`config.mk`:
```
export PLATFORM = ihp-sg13g2
export DESIGN_NAME = button_debounce
export DESIGN_NICKNAME = d
export VERILOG_FILES = /design/src/rtl/button_debounce_pkg.sv /design/src/rtl/sync_2ff.sv /design/src/rtl/button_debounce.sv
export SDC_FILE = /design/constraint.sdc
export NUM_CORES = 1
export LEC_CHECK = 0
export BUFFER_PORTS_ARGS = -buffer_cell sg13g2_buf_2
export CAP_MARGIN = 20
export CORE_MARGIN = 20
export CORE_UTILIZATION = 35
export DETAILED_ROUTE_END_ITERATION = 8
export GPL_ROUTABILITY_DRIVEN = 0
export GPL_TIMING_DRIVEN = 0
export SYNTH_ARGS = -nofsm -noshare
export SYNTH_HDL_FRONTEND = slang
export SYNTH_SLANG_ARGS = --single-unit
```
`constraint.sdc`:
```
create_clock -name clk -period 1.6 [get_ports clk]
set_input_delay 0 -clock clk [delete_from_list [all_inputs] [get_ports clk]]
set_output_delay 0 -clock clk [all_outputs]
set_load 0.02 [all_outputs]
```
`src/rtl/button_debounce_pkg.sv`:
```
// Shared board timing constants (10 kHz LFOSC domain) and debounce FSM types.
package button_debounce_pkg;

    localparam int unsigned LFOSC_HZ     = 10000;
    localparam int unsigned TICKS_PER_MS = LFOSC_HZ / 1000;

    localparam int unsigned DEFAULT_DEBOUNCE_TICKS   = 20 * TICKS_PER_MS;
    localparam int unsigned DEFAULT_LONG_PRESS_TICKS = 1000 * TICKS_PER_MS;

    typedef enum logic [2:0] {
        StIdle,
        StPressWait,
        StHeld,
        StLongHeld,
        StReleaseWait
    } btn_state_e;

    // Counter width for a terminal count of n-1; never narrower than one bit.
    function automatic int unsigned cnt_width(input int unsigned n);
        return (n < 2) ? 1 : $clog2(n);
    endfunction

endpackage

```
`src/rtl/sync_2ff.sv`:
```
// Two-flop synchronizer with asynchronous reset to a configurable level.
module sync_2ff #(
    parameter logic RESET_VAL = 1'b0
) (
    input  logic clk,
    input  logic rst,
    input  logic d_i,
    output logic q_o
);

    logic meta_q;
    logic sync_q;

    always_ff @(posedge clk or posedge rst) begin
        if (rst) begin
            meta_q <= RESET_VAL;
            sync_q <= RESET_VAL;
        end else begin
            meta_q <= d_i;
            sync_q <= meta_q;
        end
    end

    assign q_o = sync_q;

endmodule

```
`src/rtl/button_debounce.sv`:
```
// Pushbutton debouncer: debounced level, press/release/long-press strobes and a
// wrapping press counter.
module button_debounce
    import button_debounce_pkg::*;
#(
    parameter int unsigned DEBOUNCE_TICKS   = DEFAULT_DEBOUNCE_TICKS,
    parameter int unsigned LONG_PRESS_TICKS = DEFAULT_LONG_PRESS_TICKS,
    parameter bit          ACTIVE_LOW       = 1'b1
) (
    input  logic       clk,
    input  logic       rst,
    input  logic       btn_in,
    output logic       pressed,
    output logic       press_pulse,
    output logic       release_pulse,
    output logic       long_pulse,
    output logic [7:0] press_count
);

    localparam int unsigned DBW = cnt_width(DEBOUNCE_TICKS);
    localparam int unsigned HW  = cnt_width(LONG_PRESS_TICKS);

    localparam logic [DBW-1:0] DB_LAST   = DBW'(DEBOUNCE_TICKS - 1);
    localparam logic [HW-1:0]  HOLD_LAST = HW'(LONG_PRESS_TICKS - 1);

    logic btn_sync;
    logic btn_s_q, btn_s_d;

    logic [DBW-1:0] db_cnt_q, db_cnt_d;
    logic           pressed_q, pressed_d;
    logic [HW-1:0]  hold_q, hold_d;
    logic           long_done_q, long_done_d;
    btn_state_e     state_q, state_d;

    logic       press_pulse_q, release_pulse_q, long_pulse_q;
    logic [7:0] press_count_q, press_count_d;

    logic differ;
    logic accept;
    logic press_acc;
    logic rel_acc;
    logic hold_active;
    logic long_fire;

    // Reset the synchronizer to the released raw level so reset never looks like a press.
    sync_2ff #(
        .RESET_VAL(ACTIVE_LOW)
    ) u_sync (
        .clk (clk),
        .rst (rst),
        .d_i (btn_in),
        .q_o (btn_sync)
    );

    assign btn_s_d = btn_sync ^ ACTIVE_LOW;

    always_comb begin
        differ    = (btn_s_q != pressed_q);
        accept    = differ && (db_cnt_q == DB_LAST);
        press_acc = accept && !pressed_q;
        rel_acc   = accept && pressed_q;
        pressed_d = pressed_q ^ accept;
        db_cnt_d  = (!differ || accept) ? '0 : db_cnt_q + 1'b1;
    end

    always_comb begin
        hold_active = (state_q == StHeld) || (state_q == StLongHeld) ||
                      (state_q == StReleaseWait);
        long_fire   = !rel_acc && (hold_q == HOLD_LAST) &&
                      ((state_q == StHeld) || ((state_q == StReleaseWait) && !long_done_q));

        hold_d = hold_q;
        if (press_acc) begin
            hold_d = '0;
        end else if (hold_active && (hold_q != HOLD_LAST)) begin
            hold_d = hold_q + 1'b1;
        end

        long_done_d = long_done_q;
        if (press_acc) begin
            long_done_d = 1'b0;
        end else if (long_fire) begin
            long_done_d = 1'b1;
        end

        press_count_d = press_count_q + {7'd0, press_acc};
    end

    // Accept can coincide with the first cycle of a level change when DEBOUNCE_TICKS is 1,
    // so each state checks accept before its wait-state transition.
    always_comb begin
        state_d = state_q;
        unique case (state_q)
            StIdle: begin
                if (btn_s_q) begin
                    state_d = accept ? StHeld : StPressWait;
                end
            end
            StPressWait: begin
                if (accept) begin
                    state_d = StHeld;
                end else if (!btn_s_q) begin
                    state_d = StIdle;
                end
            end
            StHeld: begin
                if (!btn_s_q) begin
                    state_d = accept ? StIdle : StReleaseWait;
                end else if (long_fire) begin
                    state_d = StLongHeld;
                end
            end
            StLongHeld: begin
                if (!btn_s_q) begin
                    state_d = accept ? StIdle : StReleaseWait;
                end
            end
            StReleaseWait: begin
                if (accept) begin
                    state_d = StIdle;
                end else if (btn_s_q) begin
                    state_d = (long_done_q || long_fire) ? StLongHeld : StHeld;
                end
            end
            default: state_d = StIdle;
        endcase
    end

    always_ff @(posedge clk or posedge rst) begin
        if (rst) begin
            btn_s_q         <= 1'b0;
            db_cnt_q        <= '0;
            pressed_q       <= 1'b0;
            hold_q          <= '0;
            long_done_q     <= 1'b0;
            state_q         <= StIdle;
            press_pulse_q   <= 1'b0;
            release_pulse_q <= 1'b0;
            long_pulse_q    <= 1'b0;
            press_count_q   <= 8'd0;
        end else begin
            btn_s_q         <= btn_s_d;
            db_cnt_q        <= db_cnt_d;
            pressed_q       <= pressed_d;
            hold_q          <= hold_d;
            long_done_q     <= long_done_d;
            state_q         <= state_d;
            press_pulse_q   <= press_acc;
            release_pulse_q <= rel_acc;
            long_pulse_q    <= long_fire;
            press_count_q   <= press_count_d;
        end
    end

    assign pressed       = pressed_q;
    assign press_pulse   = press_pulse_q;
    assign release_pulse = release_pulse_q;
    assign long_pulse    = long_pulse_q;
    assign press_count   = press_count_q;

endmodule
```
==> results of run 1 <==
## state kept, by name, summed over array words and instances, names as in the netlist
signal         count
press_pulse        1
long_done_q        1
press_count        8
hold_q            14
release_pulse      1
u_sync.q_o         1
btn_s_q            1
state_q            3
db_cnt_q           8
u_sync.meta_q      1
pressed            1
long_pulse         1
## synth_stat cells
master,n
sg13g2_nor4_1,1
sg13g2_and3_1,3
sg13g2_or3_1,2
sg13g2_xnor2_1,19
sg13g2_o21ai_1,4
sg13g2_nor4_2,2
sg13g2_nand3_1,12
sg13g2_buf_8,3
sg13g2_dfrbpq_1,41
sg13g2_nand2_2,1
sg13g2_buf_1,1
sg13g2_and2_1,8
sg13g2_nor2b_1,2
sg13g2_nor3_1,3
sg13g2_nand2_1,12
sg13g2_xor2_1,11
sg13g2_a22oi_1,1
sg13g2_nand4_1,8
sg13g2_buf_2,1
sg13g2_a21oi_1,6
sg13g2_nor2_1,23
sg13g2_buf_4,1
sg13g2_and4_1,2
sg13g2_a21o_1,2
sg13g2_nand2b_1,6
sg13g2_a221oi_1,8
sg13g2_inv_1,12
## worst paths after layout
check                      startpoint            end  slack [ps]  cells past startpoint
min reg2reg                u_sync.q_o        btn_s_q         190                      0
max                        state_q[2]     hold_q[13]         180                      7
min in group clk           u_sync.q_o        btn_s_q         190                      0
max reg2reg                state_q[2]     hold_q[13]         180                      7
min                               rst  release_pulse         180                      3
max in group asynchronous         rst      hold_q[4]         850                      5
## final cells by class
class	count	share of cell area, %
clock buffers	9	3.23
inverters	12	1.62
clock inverters	7	0.943
multi-input cells	136	36.1
repair buffers	28	5.92
flip-flops and latches	41	49.7
plain buffers	6	2.51
## what timing repair did
action	in CTS	in global routing
endpoints found under the setup margin	8	8
setup buffers	1	0
resized for setup	0	1
hold buffers	1	0
pin swaps	1	0
hold endpoints to repair	1	0
## per-stage QoR
stage                     setup TNS (ps)  area, sq um  worst slack, ps  hold slack (ps)
after floorplan                        0         3630              423             50.8
after global placement                 0         3760              295              109
after detailed placement            -513         3850            -74.6              111
after CTS                              0         4040             47.2              158
after global routing                   0         4040             43.9              156
final                                  0         4040              184              175
## power by group
part	switching, W	internal [W]
combinational	0.0000227	0.0000125
clock	0.000245	0.000220
sequential	0.00000628	0.00139
## worst max-delay path, stage by stage, from the launching register on
cell and delay, ps:
sg13g2_dfrbpq_1 230, sg13g2_nand2b_1 130, sg13g2_buf_8 90, sg13g2_buf_1 130, sg13g2_o21ai_1 180, sg13g2_nand3_1 250, sg13g2_or3_1 190, sg13g2_a21oi_1 70
## metal layers
layer,vias up,global-route usage [%],part of all wire (%)
Metal1,780,-,-
Metal4,0,0,0.72
Metal5,-,0,0
Metal3,8,6.67,46
Metal2,632,9.80,54
## logic make-up after synthesis
group	after synthesis	synth area share, %
xor gates and xnor gates	30	12.0
DFF	41	55.3
AOI/OAI and AO/OA	21	6.69
buffers and inverters	18	4.59
and+or+nand+nor	85	21.5
==> results.json, run 1 <==
{
  "worst_slew_margin_rel_pct": 86.5,
  "final_max_slew_viol_count": 0,
  "grt_start_max_net_pins": 9,
  "clkSlewWorstSetupHoldPaths_ps": 50,
  "syn2layout_area_growth_pct": 11.2,
  "grt-ovfl-total": 0,
  "die_height_um": 142,
  "coreArea_sq_um": 9950,
  "portBuffers": 14,
  "detailroute.via_count": 1420,
  "report.final.hold_viol_count": 0,
  "tritoncts": "done",
  "ys_top_cells_by_area": "sg13g2_dfrbpq_1, sg13g2_xnor2_1, sg13g2_nor2_1, sg13g2_xor2_1, sg13g2_a221oi_1",
  "placedCellCount": 221,
  "setup_viol_count_final": 0,
  "type_of_the_worst_setup_path": "reg -> reg",
  "floorplan.rows": 26,
  "aggregate_global_route_resource_usage_pct": 4.03,
  "dp_hpwl_um": 3900,
  "design.final.nets": 237,
  "yosysSeqAreaShare_pct": 55.3,
  "synthCells": 195,
  "worst_setup_path_start_kind": "register",
  "critPathMaxFanout": 8,
  "cts.root.buffer_cell": "sg13g2_buf_4",
  "outcome": "completed",
  "die_width_um": 142,
  "post_route_cells_drive_above_1_share_pct": 13.4,
  "post-layout-total-power_w": 0.00190,
  "syn_area_sq_um": 3630,
  "number_of_max_fanout_violations_in_the_final_report": 0,
  "layout.cells.non_filler": 239,
  "floorplan.tapcells": 0,
  "clk-insertion-delay-late_ps": 230,
  "worstPathArrival_ps": 1530,
  "drtAntennaViolNets": 0,
  "number_of_antenna_violations_at_the_first_check_in_global_routing": 0,
  "synth_nets": 198,
  "post-route-period-util_pct": 88.5,
  "area_share_of_the_leading_cell_type_in_the_synthesized_netlist_pct": 55.3,
  "synth.distinct_cells": 27,
  "fmaxAchievable_mhz": 706,
  "critical_path_required_ps": 1710,
  "postSynthAreaPerCell_sq_um": 18.6,
  "route.metal3.wl_um": 2460,
  "period_minus_slack_ps": 1420,
  "postSynthRegisterBits": 41,
  "route.detailed.drc": 0,
  "static-leakage-power_nw": 391,
  "vias_per_cell": 5.94,
  "vdd_ir_drop_max_v": 0.00353,
  "synth_largest_area_cell": "sg13g2_dfrbpq_1",
  "cts_max_level": 3,
  "numCtsBuffers": 9,
  "max_cap_viol_count": 0,
  "routed_wl_um": 5410,
  "dr.pass1.iters": 4,
  "cts_max_path_buffers": 2,
  "antenna-diode-count": 0,
  "wl_metal2_um": 2900,
  "timing_worst_slew_pin_value_ps": 339,
  "seqCellArea_sq_um": 2010,
  "initialDrtViolationCount": 97,
  "boundaryPins": 15,
  "ys_warn_count": 1,
  "rsz_0062_raised_after_global_routing": "no",
  "final_cell_mix": "sg13g2_dfrbpq_1, sg13g2_nor2_1, sg13g2_inv_1, sg13g2_xnor2_1, sg13g2_buf_2",
  "multi_input_comb_area_sq_um": 1460,
  "grt_first_pass_wirelength_um": 8850,
  "cellPowerDensity_nw_per_um2": 469,
  "critical_path.endpoint_type": "register",
  "initial_core_util_pct": 36.5,
  "fp.dieArea_sq_um": 20100,
  "mostFrequentLayoutCell": "sg13g2_dfrbpq_1",
  "layout.core_utilization_pct": 40.6,
  "average_detailed_routed_wire_length_per_instance_um": 22.6,
  "number_of_global_route_vias_before_repair": 1536,
  "sink_count_of_the_clock_tree": 41,
  "final.fill_count": 598,
  "metal4RoutedLength_um": 39,
  "holdCritPathClass": "in -> async",
  "final_clock_skew_ps": 6.12
}
Note: power is estimated with default switching activity, not from simulation.
==> run 2: changes to the inputs <==
--- a/config.mk
+++ b/config.mk
@@ -5,6 +5,7 @@
 export SDC_FILE = /design/constraint.sdc
 export NUM_CORES = 1
 export LEC_CHECK = 0
+export ABC_AREA = 1
 export BUFFER_PORTS_ARGS = -buffer_cell sg13g2_buf_2
 export CAP_MARGIN = 20
 export CORE_MARGIN = 20
==> constraint.sdc (replaced) <==
create_clock -name clk -period 1.4 [get_ports clk]
set_input_delay 0 -clock clk [delete_from_list [all_inputs] [get_ports clk]]
set_output_delay 0 -clock clk [all_outputs]
set_load 0.02 [all_outputs]
==> run 2 against run 1 <==
  * Clock power is 14% higher
  * First-iteration DRC count is 32% lower
  * Final cell count is 15% higher
  * Via count is 8.2% higher
  * Non-clock buffer count is 8 higher
  * Clock skew is 1.4 ps lower
  * Cell area is 1.7% lower
  * Synthesized area is 5.6% lower
  * Combinational power grew to 11 times the previous value
  * Hold slack worse by 36 ps
  * Clock-buffer cell count stayed put
  * Critical path type unchanged
==> results.json, run 2 <==
{
  "outcome": "completed",
  "dr.pass1.iters": 4,
  "mostFrequentLayoutCell": "sg13g2_inv_1",
  "number_of_max_fanout_violations_in_the_final_report": 0,
  "rsz_0062_raised_after_global_routing": "yes",
  "cts.root.buffer_cell": "sg13g2_buf_4",
  "postSynthRegisterBits": 41,
  "fmaxAchievable_mhz": 752,
  "final.fill_count": 559,
  "average_detailed_routed_wire_length_per_instance_um": 18.8,
  "ys_top_cells_by_area": "sg13g2_dfrbpq_1, sg13g2_nor2_1, sg13g2_nand2_1, sg13g2_inv_1, sg13g2_a21oi_1",
  "multi_input_comb_area_sq_um": 1280,
  "die_height_um": 139,
  "worst_path_dominant_cell_family": "simple AND/OR/NAND/NOR gates",
  "crit-reg2reg-launch": "btn_s_q",
  "area_share_of_the_leading_cell_type_in_the_synthesized_netlist_pct": 58.6,
  "synth.most_common_cell": "sg13g2_dfrbpq_1",
  "clkSlewWorstSetupHoldPaths_ps": 50,
  "worst-r2r-setup-slack_ps": 70,
  "post_route_cells_drive_above_1_share_pct": 13.1,
  "post-route-period-util_pct": 95.0,
  "dp_hpwl_um": 3750,
  "final_clock_skew_ps": 4.67,
  "yosysSeqAreaShare_pct": 58.6,
  "route.detailed.drc": 0,
  "aggregate_global_route_resource_usage_pct": 3.91,
  "coreArea_sq_um": 9300,
  "number_of_antenna_violations_at_the_first_check_in_global_routing": 0,
  "worst_slack_ps": 70.2,
  "post-layout-total-power_w": 0.00276,
  "number_of_global_route_vias_before_repair": 1484,
  "die_width_um": 139,
  "tritoncts": "done",
  "postSynthAreaPerCell_sq_um": 15.7,
  "seqCellArea_sq_um": 2010,
  "numCtsBuffers": 9,
  "synth.distinct_cells": 19,
  "static-leakage-power_nw": 350,
  "critPathMaxFanout": 7,
  "p_int_w": 0.00218,
  "grt_start_max_net_pins": 9,
  "fp.dieArea_sq_um": 19300,
  "worstPathArrival_ps": 1430,
  "holdCritPathClass": "in -> async",
  "initialDrtViolationCount": 66,
  "portBuffers": 14,
  "timing_worst_slew_pin_value_ps": 231,
  "number_of_flip_flops_in_the_largest_register": 14,
  "reg2reg_to": "state_q[2]",
  "timing.critical_path.slowest_stage_cell": "sg13g2_dfrbpq_1",
  "syn_area_sq_um": 3430,
  "report.final.hold_viol_count": 0,
  "routed_wl_um": 5170,
  "design.final.nets": 273,
  "worstSetupPathDepth": 8,
  "vdd_ir_drop_max_v": 0.00492,
  "power_frac_seq_pct": 66.9,
  "critical_path_required_ps": 1500,
  "initial_core_util_pct": 36.9,
  "netSwitchingPower_w": 0.000576,
  "yosys-top-cells-count": "sg13g2_dfrbpq_1, sg13g2_nor2_1, sg13g2_inv_1",
  "sum_neg_setup_slack_ps": 0,
  "cts_max_level": 3,
  "final_max_slew_viol_count": 0,
  "p_comb_share_pct": 14.0,
  "synthCells": 218,
  "cts_max_path_buffers": 2,
  "slowest_delay_ps": 200,
  "worst_setup_path_start_kind": "register",
  "critical_path_buf_inv_count": 0,
  "grtUsagemetal4_pct": 0,
  "synth_nets": 221,
  "floorplan.tapcells": 0,
  "vias_per_cell": 5.59,
  "critical_path.endpoint_type": "register",
  "worst_r2r_path_depth": 8,
  "grt_first_pass_wirelength_um": 8420,
  "setup_viol_count_final": 0,
  "synth_largest_area_cell": "sg13g2_dfrbpq_1",
  "final_cell_mix": "sg13g2_inv_1, sg13g2_dfrbpq_1, sg13g2_nor2_1",
  "groute.layer.metal3.usage_pct": 6.80,
  "boundaryPins": 15,
  "registers.top_by_ff_count": "hold_q",
  "sink_count_of_the_clock_tree": 41,
  "crit_path_cell_trace": "xnor2_1 -> nor2_2 -> nand2_1 -> o21ai_1 -> nor2_1 -> a21oi_1 -> nand2_1 -> o21ai_1",
  "switching_share_pct": 20.9,
  "max_cap_viol_count": 0,
  "worst_slew_margin_rel_pct": 90.8,
  "ys_warn_count": 1,
  "floorplan.rows": 25,
  "place_worst_setup_slack_ps": -157,
  "pwr-share-clk_pct": 19.1,
  "clk-insertion-delay-late_ps": 230,
  "detailroute.via_count": 1537,
  "cellPowerDensity_nw_per_um2": 695,
  "layer_with_the_highest_usage": "Metal2",
  "grt-ovfl-total": 0,
  "period_minus_slack_ps": 1330,
  "drtAntennaViolNets": 0,
  "type_of_the_worst_setup_path": "reg -> reg",
  "ys.flop_type": "sg13g2_dfrbpq_1",
  "antenna-diode-count": 0,
  "syn2layout_area_growth_pct": 15.9,
  "grt_util_metal2_pct": 9.11
}
run 2: cell count changes in the layout (fill, tap and decap cells not counted), sizes merged, moves of 7 or more:
cell / before / now
nand4: 8 / 1
inv: 19 / 40
nor3: 3 / 16
xor2: 11 / 2
a21oi: 6 / 16
nor2: 23 / 39
xnor2: 19 / 3
buf: 42 / 50
nand2: 13 / 25
a221oi: 8 / 0
and2: 8 / 1
run 2: timing repair:
action | 4_1_cts | 5_1_grt
setup endpoints to repair | 8 | 17
endpoints found under the hold margin | 1 | 0
gates resized for setup | 3 | 8
hold buffers | 1 | 0
pin swaps | 4 | 14
setup buffers | 3 | 15
run 2: per-layer routing:
layer | wire, um | up-vias
Metal1 | - | 840
Metal5 | 0 | -
Metal4 | 84 | 0
Metal2 | 2830 | 674
Metal3 | 2260 | 23
run 2: area by class of cell:
class,count,share of cell area [%]
Buffer,1,0.183
Clock buffer,9,3.29
Clock inverter,7,0.958
Inverter,33,4.52
Multi-Input combinational cell,143,32.1
Sequential cell,41,50.6
Timing Repair Buffer,41,8.35
run 2: worst register-to-register path, stage delays in order (launching register included):
cell             delay [ps]
sg13g2_dfrbpq_1         200
sg13g2_xnor2_1          150
sg13g2_nor2_2            90
sg13g2_nand2_1          180
sg13g2_o21ai_1          150
sg13g2_nor2_1            70
sg13g2_a21oi_1           70
sg13g2_nand2_1          160
sg13g2_o21ai_1          130
run 2: through the flow:
stage | util, % | area [sq um] | hold WS [ps] | instances
final | 42.8 | 3980 | 139 | 275
after global routing | 42.8 | 3980 | 139 | 275
after CTS | 41.2 | 3830 | 136 | 260
after detailed placement | 38.9 | 3610 | 111 | 240
after global placement | 38.2 | 3560 | 109 | 232
after floorplan | - | 3430 | 50.8 | 218
run 2: worst max path at each step:
stage                 from             end  slack, ps
5_1_grt            pressed      state_q[1]        -80
4_1_cts        db_cnt_q[0]  press_count[7]        -20
6_report           btn_s_q      state_q[2]         70
3_3_place_gp   db_cnt_q[0]  press_count[7]       -120
2_1_floorplan      pressed  press_count[7]        120
3_5_place_dp   db_cnt_q[0]  press_count[7]       -160
run 2: logic make-up (layout without fill, tap and decap cells):
kind of cell / count (synthesis) / count (layout) / share of synthesized area (%)
AOI/OAI and AO/OA: 28 / 28 / 7.57
buffers and inverters: 34 / 91 / 5.45
xor gates and xnor gates: 5 / 5 / 2.12
DFF: 41 / 41 / 58.6
and+or+nand+nor: 110 / 110 / 26.3
run 2: power groups by stage:
stage          Clock [W]  Sequential, W  Combinational [W]
2_1_floorplan          0        0.00185           0.000282
3_3_place_gp           0        0.00186           0.000333
3_5_place_dp           0        0.00186           0.000350
4_1_cts         0.000544        0.00184           0.000358
5_1_grt         0.000586        0.00186           0.000434
6_report        0.000528        0.00185           0.000385
==> run 3: changes to the inputs <==
--- a/config.mk
+++ b/config.mk
@@ -8,11 +8,15 @@
 export ABC_AREA = 1
 export BUFFER_PORTS_ARGS = -buffer_cell sg13g2_buf_2
 export CAP_MARGIN = 20
+export CELL_PAD_IN_SITES_DETAIL_PLACEMENT = 0
+export CELL_PAD_IN_SITES_GLOBAL_PLACEMENT = 1
 export CORE_MARGIN = 20
 export CORE_UTILIZATION = 35
 export DETAILED_ROUTE_END_ITERATION = 8
 export GPL_ROUTABILITY_DRIVEN = 0
 export GPL_TIMING_DRIVEN = 0
+export PLACE_DENSITY_LB_ADDON = 0.1
+export SLEW_MARGIN = 10
 export SYNTH_ARGS = -nofsm -noshare
 export SYNTH_HDL_FRONTEND = slang
 export SYNTH_SLANG_ARGS = --single-unit
==> run 3 against run 2 <==
  * Critical path depth did not move
  * First-iteration DRC count is 48% lower
  * Non-clock buffer count is 11 lower
  * Maximum frequency up 1.5%
  * Hold slack worse by 92 ps
  * Routed wire length rose by 4.7%
  * Sequential share of layout area grew 1.0 points
==> results.json, run 3 (synthesis results as in run 2) <==
{
  "outcome": "completed",
  "final_max_slew_viol_count": 0,
  "aggregate_global_route_resource_usage_pct": 4.07,
  "critical_path.endpoint_type": "register",
  "static-leakage-power_nw": 349,
  "tritoncts": "done",
  "crit-reg2reg-launch": "btn_s_q",
  "registers.top_by_ff_count": "hold_q",
  "cts_max_level": 3,
  "initialDrtViolationCount": 34,
  "sum_neg_setup_slack_ps": 0,
  "number_of_max_fanout_violations_in_the_final_report": 0,
  "critical_path_required_ps": 1510,
  "design.final.nets": 262,
  "die_height_um": 139,
  "type_of_the_worst_setup_path": "reg -> reg",
  "route.detailed.drc": 0,
  "routed_wl_um": 5420,
  "layout.cells.non_filler": 264,
  "final_cell_mix": "sg13g2_inv_1, sg13g2_dfrbpq_1, sg13g2_nor2_1",
  "critical-path-top-cell-by-count": "sg13g2_nand3_1",
  "fp.dieArea_sq_um": 19300,
  "worst_path_dominant_cell_family": "simple AND/OR/NAND/NOR gates",
  "number_of_antenna_violations_at_the_first_check_in_global_routing": 0,
  "vias_per_cell": 5.48,
  "timing_worst_slew_pin_value_ps": 245,
  "coreArea_sq_um": 9300,
  "dr.pass1.iters": 3,
  "clk-insertion-delay-late_ps": 230,
  "critical_path_buf_inv_count": 0,
  "place_worst_setup_slack_ps": -177,
  "crit_path_cell_trace": "xnor2_1 -> nor2_1 -> nand3_1 -> nor3_2 -> nand3_1 -> nor3_2 -> nand3_1 -> nand2_1",
  "route.metal3.wl_um": 2590,
  "fmaxAchievable_mhz": 763,
  "period_minus_slack_ps": 1310,
  "detailroute.via_count": 1447,
  "syn2layout_area_growth_pct": 13.5,
  "boundaryPins": 15,
  "worst_slack_ps": 90.1,
  "floorplan.rows": 25,
  "worstPathArrival_ps": 1420,
  "rsz_0062_raised_after_global_routing": "yes",
  "report.final.hold_viol_count": 0,
  "placedCellCount": 239,
  "post-layout-total-power_w": 0.00274,
  "grt-ovfl-total": 0,
  "post-route-period-util_pct": 93.6,
  "worst_setup_path_start_kind": "register",
  "metal4RoutedLength_um": 25,
  "grt_start_max_net_pins": 9,
  "portBuffers": 14,
  "number_of_global_route_vias_before_repair": 1560,
  "cts_max_path_buffers": 2,
  "final_clock_skew_ps": 3.62,
  "vdd_ir_drop_max_v": 0.00405,
  "number_of_flip_flops_in_the_largest_register": 14,
  "critPathMaxFanout": 3,
  "cellPowerDensity_nw_per_um2": 704,
  "average_detailed_routed_wire_length_per_instance_um": 20.5,
  "wl_metal2_um": 2800,
  "worst_slew_margin_rel_pct": 90.2,
  "setup_viol_count_final": 0,
  "floorplan.tapcells": 0,
  "dp_hpwl_um": 3840,
  "antenna-diode-count": 0,
  "crit_start": "btn_s_q",
  "die_width_um": 139,
  "initial_core_util_pct": 36.9,
  "sink_count_of_the_clock_tree": 41,
  "numCtsBuffers": 9,
  "timing.critical_path.slowest_stage_cell": "sg13g2_dfrbpq_1",
  "clkSlewWorstSetupHoldPaths_ps": 50,
  "cts.root.buffer_cell": "sg13g2_buf_4",
  "drtAntennaViolNets": 0,
  "post_route_cells_drive_above_1_share_pct": 13.3,
  "max_cap_viol_count": 0,
  "grt_first_pass_wirelength_um": 8870,
  "holdCritPathClass": "in -> async",
  "slowest_delay_ps": 210
}
[run 3: cell types whose count changed in the layout (fill, tap and decap cells not counted), sizes merged]
cell | previous run | this run
buf | 50 | 39
[run 3: per-stage QoR]
| step | util, % | hold WS [ps] | cell area, sq um |
|---|---|---|---|
| global placement | 38.2 | 116 | 3560 |
| global route | 41.9 | 41.4 | 3890 |
| detailed placement | 38.8 | 110 | 3610 |
| CTS | 41.2 | 41.5 | 3830 |
| finish | 41.9 | 47.0 | 3890 |
| floorplan | - | 50.8 | 3430 |
[run 3: where the power goes]
| part | switching, W | internal [W] | total [W] |
|---|---|---|---|
| Clock | 0.000276 | 0.000251 | 0.000528 |
| Sequential | 0.0000775 | 0.00177 | 0.00185 |
| Combinational | 0.000214 | 0.000150 | 0.000364 |
[run 3: repair_timing]
item,4_1_cts,5_1_grt
hold buffers,1,0
endpoints found under the hold margin,1,0
pin swaps,4,5
setup buffers,3,5
setup endpoints to repair,10,7
resized for setup,4,6
[run 3: metal layers]
layer   up-vias  global-route usage [%]  part of all wire, %
Metal1      819                       -                    -
Metal2      622                    9.40                   52
Metal3        6                    7.14                   48
Metal4        0                       0                 0.46
Metal5        -                       0                    0
[run 3: path summary, 6_finish.rpt]
check	to	slack, ps	cells past startpoint
min	release_pulse	50	2
max reg2reg	press_count[7]	90	8
min reg2reg	btn_s_q	190	0
min in group clk	btn_s_q	190	0
max	press_count[7]	90	8
max in group asynchronous	long_pulse	760	4
[run 3: final cells by class]
class	instances	area, sq um
timing repair buffer	30	254
inverter	33	180
fill	591	5410
sequential	41	2010
buffer	1	7.26
clock buffer	9	131
multi-input combinational	143	1270
clock inverter	7	38.1
